### config.mk
export PLATFORM = ihp-sg13g2
export DESIGN_NAME = dmem_port_arb
export DESIGN_NICKNAME = d
export VERILOG_FILES = /design/src/rtl/dmem_arb_pkg.sv /design/src/rtl/rr_arb2.sv /design/src/rtl/dmem_port_arb.sv
export SDC_FILE = /design/constraint.sdc
export NUM_CORES = 1
export LEC_CHECK = 0
export ABC_CLOCK_PERIOD_IN_PS = 3100
export BUFFER_PORTS_ARGS = -buffer_cell sg13g2_buf_2
export CAP_MARGIN = 20
export CORE_MARGIN = 18
export CORE_UTILIZATION = 50
export CTS_CLUSTER_SIZE = 5
export DETAILED_ROUTE_END_ITERATION = 10
export PLACE_DENSITY_LB_ADDON = 0.05
export SYNTH_ARGS = -nofsm -noshare
export SYNTH_HDL_FRONTEND = slang
export SYNTH_SLANG_ARGS = --single-unit
export TNS_END_PERCENT = 50
### constraint.sdc
create_clock -name clk -period 3.1 [get_ports clk]
set_input_delay 0.31 -clock clk [delete_from_list [all_inputs] [get_ports clk]]
set_output_delay 0.31 -clock clk [all_outputs]
set_load 0.005 [all_outputs]
### src/rtl/dmem_arb_pkg.sv
// dmem_arb_pkg: shared types and default widths for the CPU-to-DMEM port arbiter.
`default_nettype none

package dmem_arb_pkg;

  localparam int ADDR_W_DEF  = 11;
  localparam int LINE_W_DEF  = 64;
  localparam int TIMEOUT_DEF = 64;

  typedef enum logic [1:0] {
    IDLE  = 2'd0,
    ISSUE = 2'd1,
    RESP  = 2'd2
  } state_e;

  typedef enum logic {
    OP_RD = 1'b0,
    OP_WR = 1'b1
  } op_e;

endpackage

`default_nettype wire

### src/rtl/rr_arb2.sv
// rr_arb2: two-requester round-robin picker, combinational grant, registered history.
`default_nettype none

module rr_arb2 (
  input  logic       clk,
  input  logic       rst_n,
  input  logic [1:0] req,
  input  logic       accept,
  output logic [1:0] grant
);

  logic last_grant;

  // On a tie the requester that did not win last time goes first.
  always_comb begin
    grant = req;
    if (req == 2'b11) grant = last_grant ? 2'b01 : 2'b10;
  end

  always_ff @(posedge clk or negedge rst_n) begin
    if (!rst_n)      last_grant <= 1'b1;
    else if (accept) last_grant <= grant[1];
  end

endmodule

`default_nettype wire

### src/rtl/dmem_port_arb.sv
// dmem_port_arb: serialises cpu0/cpu1 line accesses onto the single d_mem port,
// returning a per-CPU completion pulse and read line, with a bounded wait on mem_rdy.
`default_nettype none

module dmem_port_arb
  import dmem_arb_pkg::*;
#(
  parameter int ADDR_W  = ADDR_W_DEF,
  parameter int LINE_W  = LINE_W_DEF,
  parameter int TIMEOUT = TIMEOUT_DEF
) (
  input  logic              clk,
  input  logic              rst_n,
  input  logic [ADDR_W-1:0] cpu0_u_addr,
  input  logic              cpu0_u_re,
  input  logic              cpu0_u_we,
  input  logic [LINE_W-1:0] cpu0_d_line,
  output logic              cpu0_u_rdy,
  output logic [LINE_W-1:0] cpu0_u_rd_data,
  input  logic [ADDR_W-1:0] cpu1_u_addr,
  input  logic              cpu1_u_re,
  input  logic              cpu1_u_we,
  input  logic [LINE_W-1:0] cpu1_d_line,
  output logic              cpu1_u_rdy,
  output logic [LINE_W-1:0] cpu1_u_rd_data,
  output logic [ADDR_W-1:0] mem_addr,
  output logic              mem_re,
  output logic              mem_we,
  output logic [LINE_W-1:0] mem_wdata,
  input  logic [LINE_W-1:0] mem_rd_data,
  input  logic              mem_rdy,
  output logic              busy,
  output logic              active_cpu,
  output logic              bus_err
);

  localparam int CNT_W = (TIMEOUT > 2) ? $clog2(TIMEOUT) : 1;
  localparam logic [CNT_W-1:0] CNT_LAST = CNT_W'(TIMEOUT - 1);

  state_e            state;
  state_e            state_nxt;
  op_e               op;
  logic [CNT_W-1:0]  cnt;
  logic [1:0]        req;
  logic [1:0]        grant;
  logic              accept;
  logic              grant_cpu;
  logic              sel_re;
  logic              sel_we;
  logic              timeout_hit;
  logic              issue_done;
  logic [LINE_W-1:0] rd_next;

  assign req         = {cpu1_u_re | cpu1_u_we, cpu0_u_re | cpu0_u_we};
  assign accept      = (state == IDLE) && (req != 2'b00);
  assign grant_cpu   = grant[1];
  assign sel_re      = grant_cpu ? cpu1_u_re : cpu0_u_re;
  assign sel_we      = grant_cpu ? cpu1_u_we : cpu0_u_we;
  assign timeout_hit = (state == ISSUE) && !mem_rdy && (cnt == CNT_LAST);
  assign issue_done  = (state == ISSUE) && (mem_rdy || timeout_hit);
  // An aborted read returns an all-zero line.
  assign rd_next     = mem_rdy ? mem_rd_data : '0;

  rr_arb2 u_arb (
    .clk    (clk),
    .rst_n  (rst_n),
    .req    (req),
    .accept (accept),
    .grant  (grant)
  );

  always_ff @(posedge clk or negedge rst_n) begin
    if (!rst_n) state <= IDLE;
    else        state <= state_nxt;
  end

  always_comb begin
    state_nxt = state;
    case (state)
      IDLE:    if (accept) state_nxt = ISSUE;
      ISSUE:   if (issue_done) state_nxt = RESP;
      RESP:    state_nxt = IDLE;
      default: state_nxt = IDLE;
    endcase
  end

  always_comb begin
    busy       = (state != IDLE);
    cpu0_u_rdy = (state == RESP) && !active_cpu;
    cpu1_u_rdy = (state == RESP) && active_cpu;
  end

  always_ff @(posedge clk or negedge rst_n) begin
    if (!rst_n) begin
      cnt            <= '0;
      op             <= OP_RD;
      active_cpu     <= 1'b0;
      mem_addr       <= '0;
      mem_wdata      <= '0;
      mem_re         <= 1'b0;
      mem_we         <= 1'b0;
      bus_err        <= 1'b0;
      cpu0_u_rd_data <= '0;
      cpu1_u_rd_data <= '0;
    end else if (accept) begin
      cnt        <= '0;
      active_cpu <= grant_cpu;
      mem_addr   <= grant_cpu ? cpu1_u_addr : cpu0_u_addr;
      mem_wdata  <= grant_cpu ? cpu1_d_line : cpu0_d_line;
      // Read and write together from one CPU is a write.
      mem_we     <= sel_we;
      mem_re     <= sel_re & ~sel_we;
      op         <= sel_we ? OP_WR : OP_RD;
    end else if (state == ISSUE) begin
      if (issue_done) begin
        mem_re <= 1'b0;
        mem_we <= 1'b0;
        if (timeout_hit) bus_err <= 1'b1;
        if (op == OP_RD) begin
          if (active_cpu) cpu1_u_rd_data <= rd_next;
          else            cpu0_u_rd_data <= rd_next;
        end
      end else begin
        cnt <= cnt + CNT_W'(1);
      end
    end
  end

endmodule

`default_nettype wire

==> results of run 1 <==
[power breakdown]
group / internal [W] / switching [W] / total [W]
logic: 0.00129 / 0.00121 / 0.00250
registers: 0.00543 / 0.000398 / 0.00583
clock network: 0.00247 / 0.000959 / 0.00343
total: 0.00919 / 0.00257 / 0.0118
[per-layer routing]
layer   vias up  global-route usage (%)  share of wire (%)
Metal1     3851                       -                  -
Metal2     3363                    24.4                 49
Metal3       91                    18.9                 49
Metal4        0                  0.0896                1.4
Metal5        -                       0                  0
[path summary, 6_finish.rpt]
check | end | depth (start not counted)
max | cpu0_u_rd_data[26]$_DFFE_PN0P_ | 7
min in group asynchronous | cpu1_u_rd_data[42]$_DFFE_PN0P_ | 1
min reg2reg | bus_err$_DFFE_PN0P_ | 1
max reg2reg | cpu0_u_rd_data[26]$_DFFE_PN0P_ | 7
min | mem_wdata[33]$_DFFE_PN0P_ | 3
max in group asynchronous | mem_wdata[27]$_DFFE_PN0P_ | 5
[metrics by stage]
step                      total power, W  cell area [um2]
after floorplan                  0.00698            17200
after global placement           0.00834            20800
after detailed placement         0.00838            20800
after CTS                         0.0118            23200
after global routing              0.0122            23200
final                             0.0118            23200
[cells by family after synthesis]
| kind of cell | count (synthesis) | share of synthesized area, % |
|---|---|---|
| buffers and inverters | 138 | 9.00 |
| AO/OA/AOI/OAI | 171 | 10.0 |
| flip-flops | 217 | 61.8 |
| AND/OR/NAND/NOR | 99 | 5.40 |
| multiplexers | 130 | 13.8 |
[cells in the final DEF, fill, tap and decap left out, drive strengths merged, types with 2 or more instances in the layout]
cell    count
a21o        6
a21oi       7
a22oi      77
and2       65
and3        2
buf       586
dfrbpq    217
inv        87
mux2      130
nand2       3
nand2b      3
nand3       7
nor2        6
nor2b       2
nor3        3
o21ai      80
or2         2
[worst reg2reg max path: cells and delay by family, from the launching register on]
family                 cells  stage delay, ns
AND/OR/NAND/NOR            2            0.40
AO/OA/AOI/OAI              1            0.16
buffers and inverters      3            0.70
multiplexers               1            0.21
flip-flops                 1            0.23
[registers in the layout (all words and copies together) (netlist names), 2 cells and up]
name            count
cpu0_u_rd_data     64
cpu1_u_rd_data     64
mem_wdata          64
mem_addr           11
cnt                 6
state               2
[area by class of cell]
type | instances | area (um2) | area share [%]
flip-flops and latches | 217 | 10600 | 45.9
inverters | 87 | 475 | 2.05
clock buffers | 58 | 2410 | 10.4
multi-input cells | 400 | 5030 | 21.7
repair buffers | 528 | 4620 | 19.9
==> flow_summary_export.csv, run 1 <==
group,metric,value,unit
cells_and_area,antenna_cells,0,
logic_synthesis,synth_nets,976,
setup_path,cp_common_cell,"buf_1",
logic_synthesis,synth_warnings,1,
timing,fmax,0.547,GHz
setup_path,crit_path_cell_trace,"nand3_1 -> or3_1 -> a21oi_2 -> buf_1 -> buf_1 -> buf_1 -> mux2_1",
grt,antenna_found_initial,0,
timing,worstMarginPinSlew,0.498,ns
logic_synthesis,synth.top_cells.by_count,"217 x dfrbpq_1, 122 x mux2_1, 86 x inv_1, 80 x o21ai_1, 77 x a22oi_1",
setup_path,critical_path.max_fanout,8,
clock_tree,clk_latency,0.31,ns
floorplan,start_util,51.2,%
timing,fin_setup_tns,0,ns
timing,final-setup-viol-count,0,
drt,drtAntennaViolNets,0,
timing,hold_viol,0,
setup_path,path_class,"reg2reg",
timing,skew,0.00987,ns
power,cellLeakagePower,850,nW
clock_tree,post-cts-setup-buffer-count,0,
setup_path,cpPeakStageDelay,0.25,ns
logic_synthesis,synth.distinct_cells,34,
setup_path,arrival,2.02,ns
setup_path,cp_num_buf_inv,3,
drt,first_iter_violations,449,
setup_path,critPathSlowestCell,"or3_1",
logic_synthesis,yosysSeqAreaShare,61.8,%
drt,via_per_inst,5.66,
setup_path,worstSetupEndpointType,"flop",
logic_synthesis,yosys.cell_count.top_type,"dfrbpq_1",
run_status,status,"finished, final reports clean",
logic_synthesis,synth_top_cell_by_area,"dfrbpq_1",
setup_path,reg2reg_slack,1.27,ns
drt,drcViolationCount,0,
logic_synthesis,synthesis.area,17200,um2
grt,grt_pass1_vias,7934,
drt,wl_metal2,20500,um
drt,wl_metal4,600,um
timing,fin_crit_sh,58.9,%
clock_tree,numCtsBuffers,53,
power,vdd_drop_max,6.64,mV
clock_tree,ctsHoldBuffers,0,
setup_path,worst_setup_path_start_kind,"flop",
timing,rsz0062_at_grt,"no",
floorplan,die_x,222,um
logic_synthesis,synth_top_area_share,61.8,%
cells_and_area,n_fill_cell,1533,
cells_and_area,final_core_util,68.9,%
timing,slew_headroom,80.1,%
drt,wl_per_cell,32.3,um
setup_path,critPathRequiredTime,3.29,ns
clock_tree,clk_pin_slew_worst_paths,0.02,ns
floorplan,nWellTaps,0,
timing,worst_hold_slack,0.196,ns
clock_tree,cts_tree,"built",
clock_tree,clockRootBuffer,"buf_8",
logic_synthesis,synth_ff_type,"dfrbpq_1",
cells_and_area,stdcell_count,1290,
floorplan,io-pin-count,431,
timing,drv_fanout,0,
setup_path,r2r-start,"cnt[3]$_DFFE_PN0P_",
floorplan,coreArea,33600,um2
clock_tree,cts.sinks,217,
logic_synthesis,syn_area_per_cell,22.8,um2
clock_tree,h-tree-depth,3,
min_path,hp-start,"cpu0_d_line[33]",
logic_synthesis,synth.area.top_cells,"dfrbpq_1 62%, mux2_1 13%, a22oi_1 4.9%",
timing,drv_slew,0,
floorplan,die_area,49100,um2
drt,routed_wl,41600,um
placement,dpl.hpwl,34400,um
drt,vias,7305,
power,p_per_area,507,nW/um2
placement,port_buffers,430,
cells_and_area,layout.nets,1508,
logic_synthesis,synth_seq_cells,217,
cells_and_area,drive_gt1_share,39.5,%
drt,drtPass1Iterations,4,
setup_path,startpoint,"cnt[3]$_DFFE_PN0P_",
grt,grt_max_degree,9,
drt,metal3WireLength,20500,um
floorplan,die_height,222,um
placement,post-place-ws,1.13,ns
grt,overflow,0,
grt,grt_pass1_wl,59300,um
grt,grt_usage,10.7,%
floorplan,rows,48,
setup_path,critPathTopFamily,"buffers and inverters",
timing,period_needed,1.83,ns
clock_tree,cts_resized,0,
flow_run,drv_cap,0,
timing,setup_slack,1.27,ns
clock_tree,clock_path_buffers,3,
placement,dp.cells,1232,
logic_synthesis,synth_cells,755,
min_path,hold_path_class,"in2reg",
cells_and_area,syn2layout_area_growth,34.6,%
placement,globalplace.congestion,0.611,
Power figures use the tool's default switching activity.
==> inputs of run 2 (changes only) <==
Settings changed: ABC_CLOCK_PERIOD_IN_PS 3100 to 1850, CORE_UTILIZATION 50 to 49.
Clock period 3.1 ns to 1.85 ns, I/O delays scaled along.
==> run 2 against run 1 <==
  * Core utilization down 1.2 points
  * Critical path type unchanged
  * Final area rose by 1.1%
  * Via count rose by 0.85%
==> flow_summary_export.csv, run 2 (synthesis results as in run 1) <==
group,metric,value,unit
drt,dr.max_layer_used,"Metal4",
setup_path,rr_worst_depth,6,
drt,drtAntennaViolNets,0,
drt,drtPass1Iterations,4,
clock_tree,clockRootBuffer,"buf_8",
floorplan,die_area,49900,um2
clock_tree,numCtsBuffers,53,
cells_and_area,drive_gt1_share,39.7,%
min_path,hold_path_class,"in2reg",
setup_path,arrival,1.68,ns
timing,drv_fanout,0,
placement,globalplace.congestion,0.604,
clock_tree,cts_resized,0,
timing,worstMarginPinSlew,0.367,ns
placement,placed_area,21000,um2
drt,metal3WireLength,20000,um
setup_path,worst_setup_path_start_kind,"flop",
clock_tree,post-cts-setup-buffer-count,0,
drt,wl_per_cell,32.2,um
min_path,min_path_cells,3,
timing,fin_crit_sh,81.2,%
placement,port_buffers,430,
drt,wl_metal2,21600,um
timing,fin_setup_tns,0,ns
floorplan,nWellTaps,0,
clock_tree,cts_tree,"built",
floorplan,io-pin-count,431,
floorplan,die_x,223,um
setup_path,worstSetupEndpointType,"flop",
timing,final-setup-viol-count,0,
timing,rsz0062_at_grt,"no",
placement,dpl.hpwl,35100,um
timing,drv_slew,0,
drt,via_per_inst,5.61,
clock_tree,cts.sinks,217,
drt,drcViolationCount,0,
clock_tree,clk_latency,0.31,ns
timing,skew,0.00532,ns
setup_path,path_class,"reg2reg",
drt,first_iter_violations,309,
cells_and_area,reg_top3,"cpu0_u_rd_data x64, cpu1_u_rd_data x64, mem_wdata x64",
grt,grt_max_degree,9,
drt,vias,7367,
cells_and_area,syn2layout_area_growth,36.1,%
timing,fmax,0.666,GHz
clock_tree,clk_pin_slew_worst_paths,0.02,ns
grt,grt_pass1_wl,61600,um
setup_path,critical_path.max_fanout,8,
drt,wl_metal4,704,um
floorplan,die_height,223,um
cells_and_area,layout_commonest_cell,"buf_2",
flow_run,drv_cap,0,
power,cellLeakagePower,901,nW
drt,routed_wl,42300,um
cells_and_area,antenna_cells,0,
timing,slew_headroom,85.4,%
floorplan,start_util,49.8,%
power,power,0.0198,W
cells_and_area,layout.nets,1531,
grt,antenna_found_initial,0,
grt,grt_pass1_vias,8050,
grt,grt_usage,10.8,%
cells_and_area,final_cell_mix,"443 x buf_2, 217 x dfrbpq_1, 122 x mux2_1",
setup_path,critPathRequiredTime,2.03,ns
timing,worst_hold_slack,0.0734,ns
grt,overflow,0,
floorplan,coreArea,34600,um2
cells_and_area,final_area,23400,um2
run_status,status,"finished, final reports clean",
floorplan,rows,49,
clock_tree,clock_path_buffers,3,
timing,period_needed,1.50,ns
power,p_per_area,845,nW/um2
power,vdd_drop_max,7.22,mV
clock_tree,ctsHoldBuffers,0,
timing,hold_viol,0,
clock_tree,h-tree-depth,3,
-- run 2: cell types whose count changed in the layout (fill, tap and decap cells not counted), sizes merged --
cell	delta
buf	+23
-- run 2: metal layers --
layer / global-route usage, % / vias up
Metal1: - / 3910
Metal2: 25.6 / 3354
Metal3: 18.4 / 103
Metal4: 0 / 0
Metal5: 0 / -
-- run 2: critical path: stages, from the launching register on --
cell	delay (ns)
dfrbpq_1	0.23
nand3_1	0.16
or3_1	0.25
a21oi_2	0.20
buf_8	0.15
buf_1	0.18
mux2_2	0.22
-- run 2: path summary, 6_finish.rpt --
path | start | slack [ns] | end
min | cpu0_d_line[27] | 0.07 | mem_wdata[27]$_DFFE_PN0P_
min in group asynchronous | rst_n | 0.15 | cpu0_u_rd_data[47]$_DFFE_PN0P_
max | cnt[3]$_DFFE_PN0P_ | 0.35 | cpu1_u_rd_data[1]$_DFFE_PN0P_
max reg2reg | cnt[3]$_DFFE_PN0P_ | 0.35 | cpu1_u_rd_data[1]$_DFFE_PN0P_
min reg2reg | bus_err$_DFFE_PN0P_ | 0.29 | bus_err$_DFFE_PN0P_
max in group asynchronous | rst_n | 0.76 | cpu0_u_rd_data[14]$_DFFE_PN0P_
-- run 2: where the power goes --
| part | internal [W] | total [W] | switching, W |
|---|---|---|---|
| Combinational | 0.00223 | 0.00428 | 0.00205 |
| Sequential | 0.00910 | 0.00977 | 0.000670 |
| Clock | 0.00413 | 0.00575 | 0.00161 |
-- run 2: final cells by class --
cell class | instances | area (um2)
multi-input cells | 400 | 5030
inverters | 87 | 475
fillers | 1592 | 11200
flip-flops and latches | 217 | 10600
clock buffers | 58 | 2410
repair buffers | 551 | 4880
-- run 2: stage by stage --
stage | instances | util (%) | setup slack [ns]
after detailed placement | 1255 | 60.8 | 0.335
final | 1313 | 67.7 | 0.349
after CTS | 1313 | 67.7 | 0.331
after floorplan | 755 | - | 0.707
after global placement | 1253 | 60.7 | 0.380
after global routing | 1313 | 67.7 | 0.211
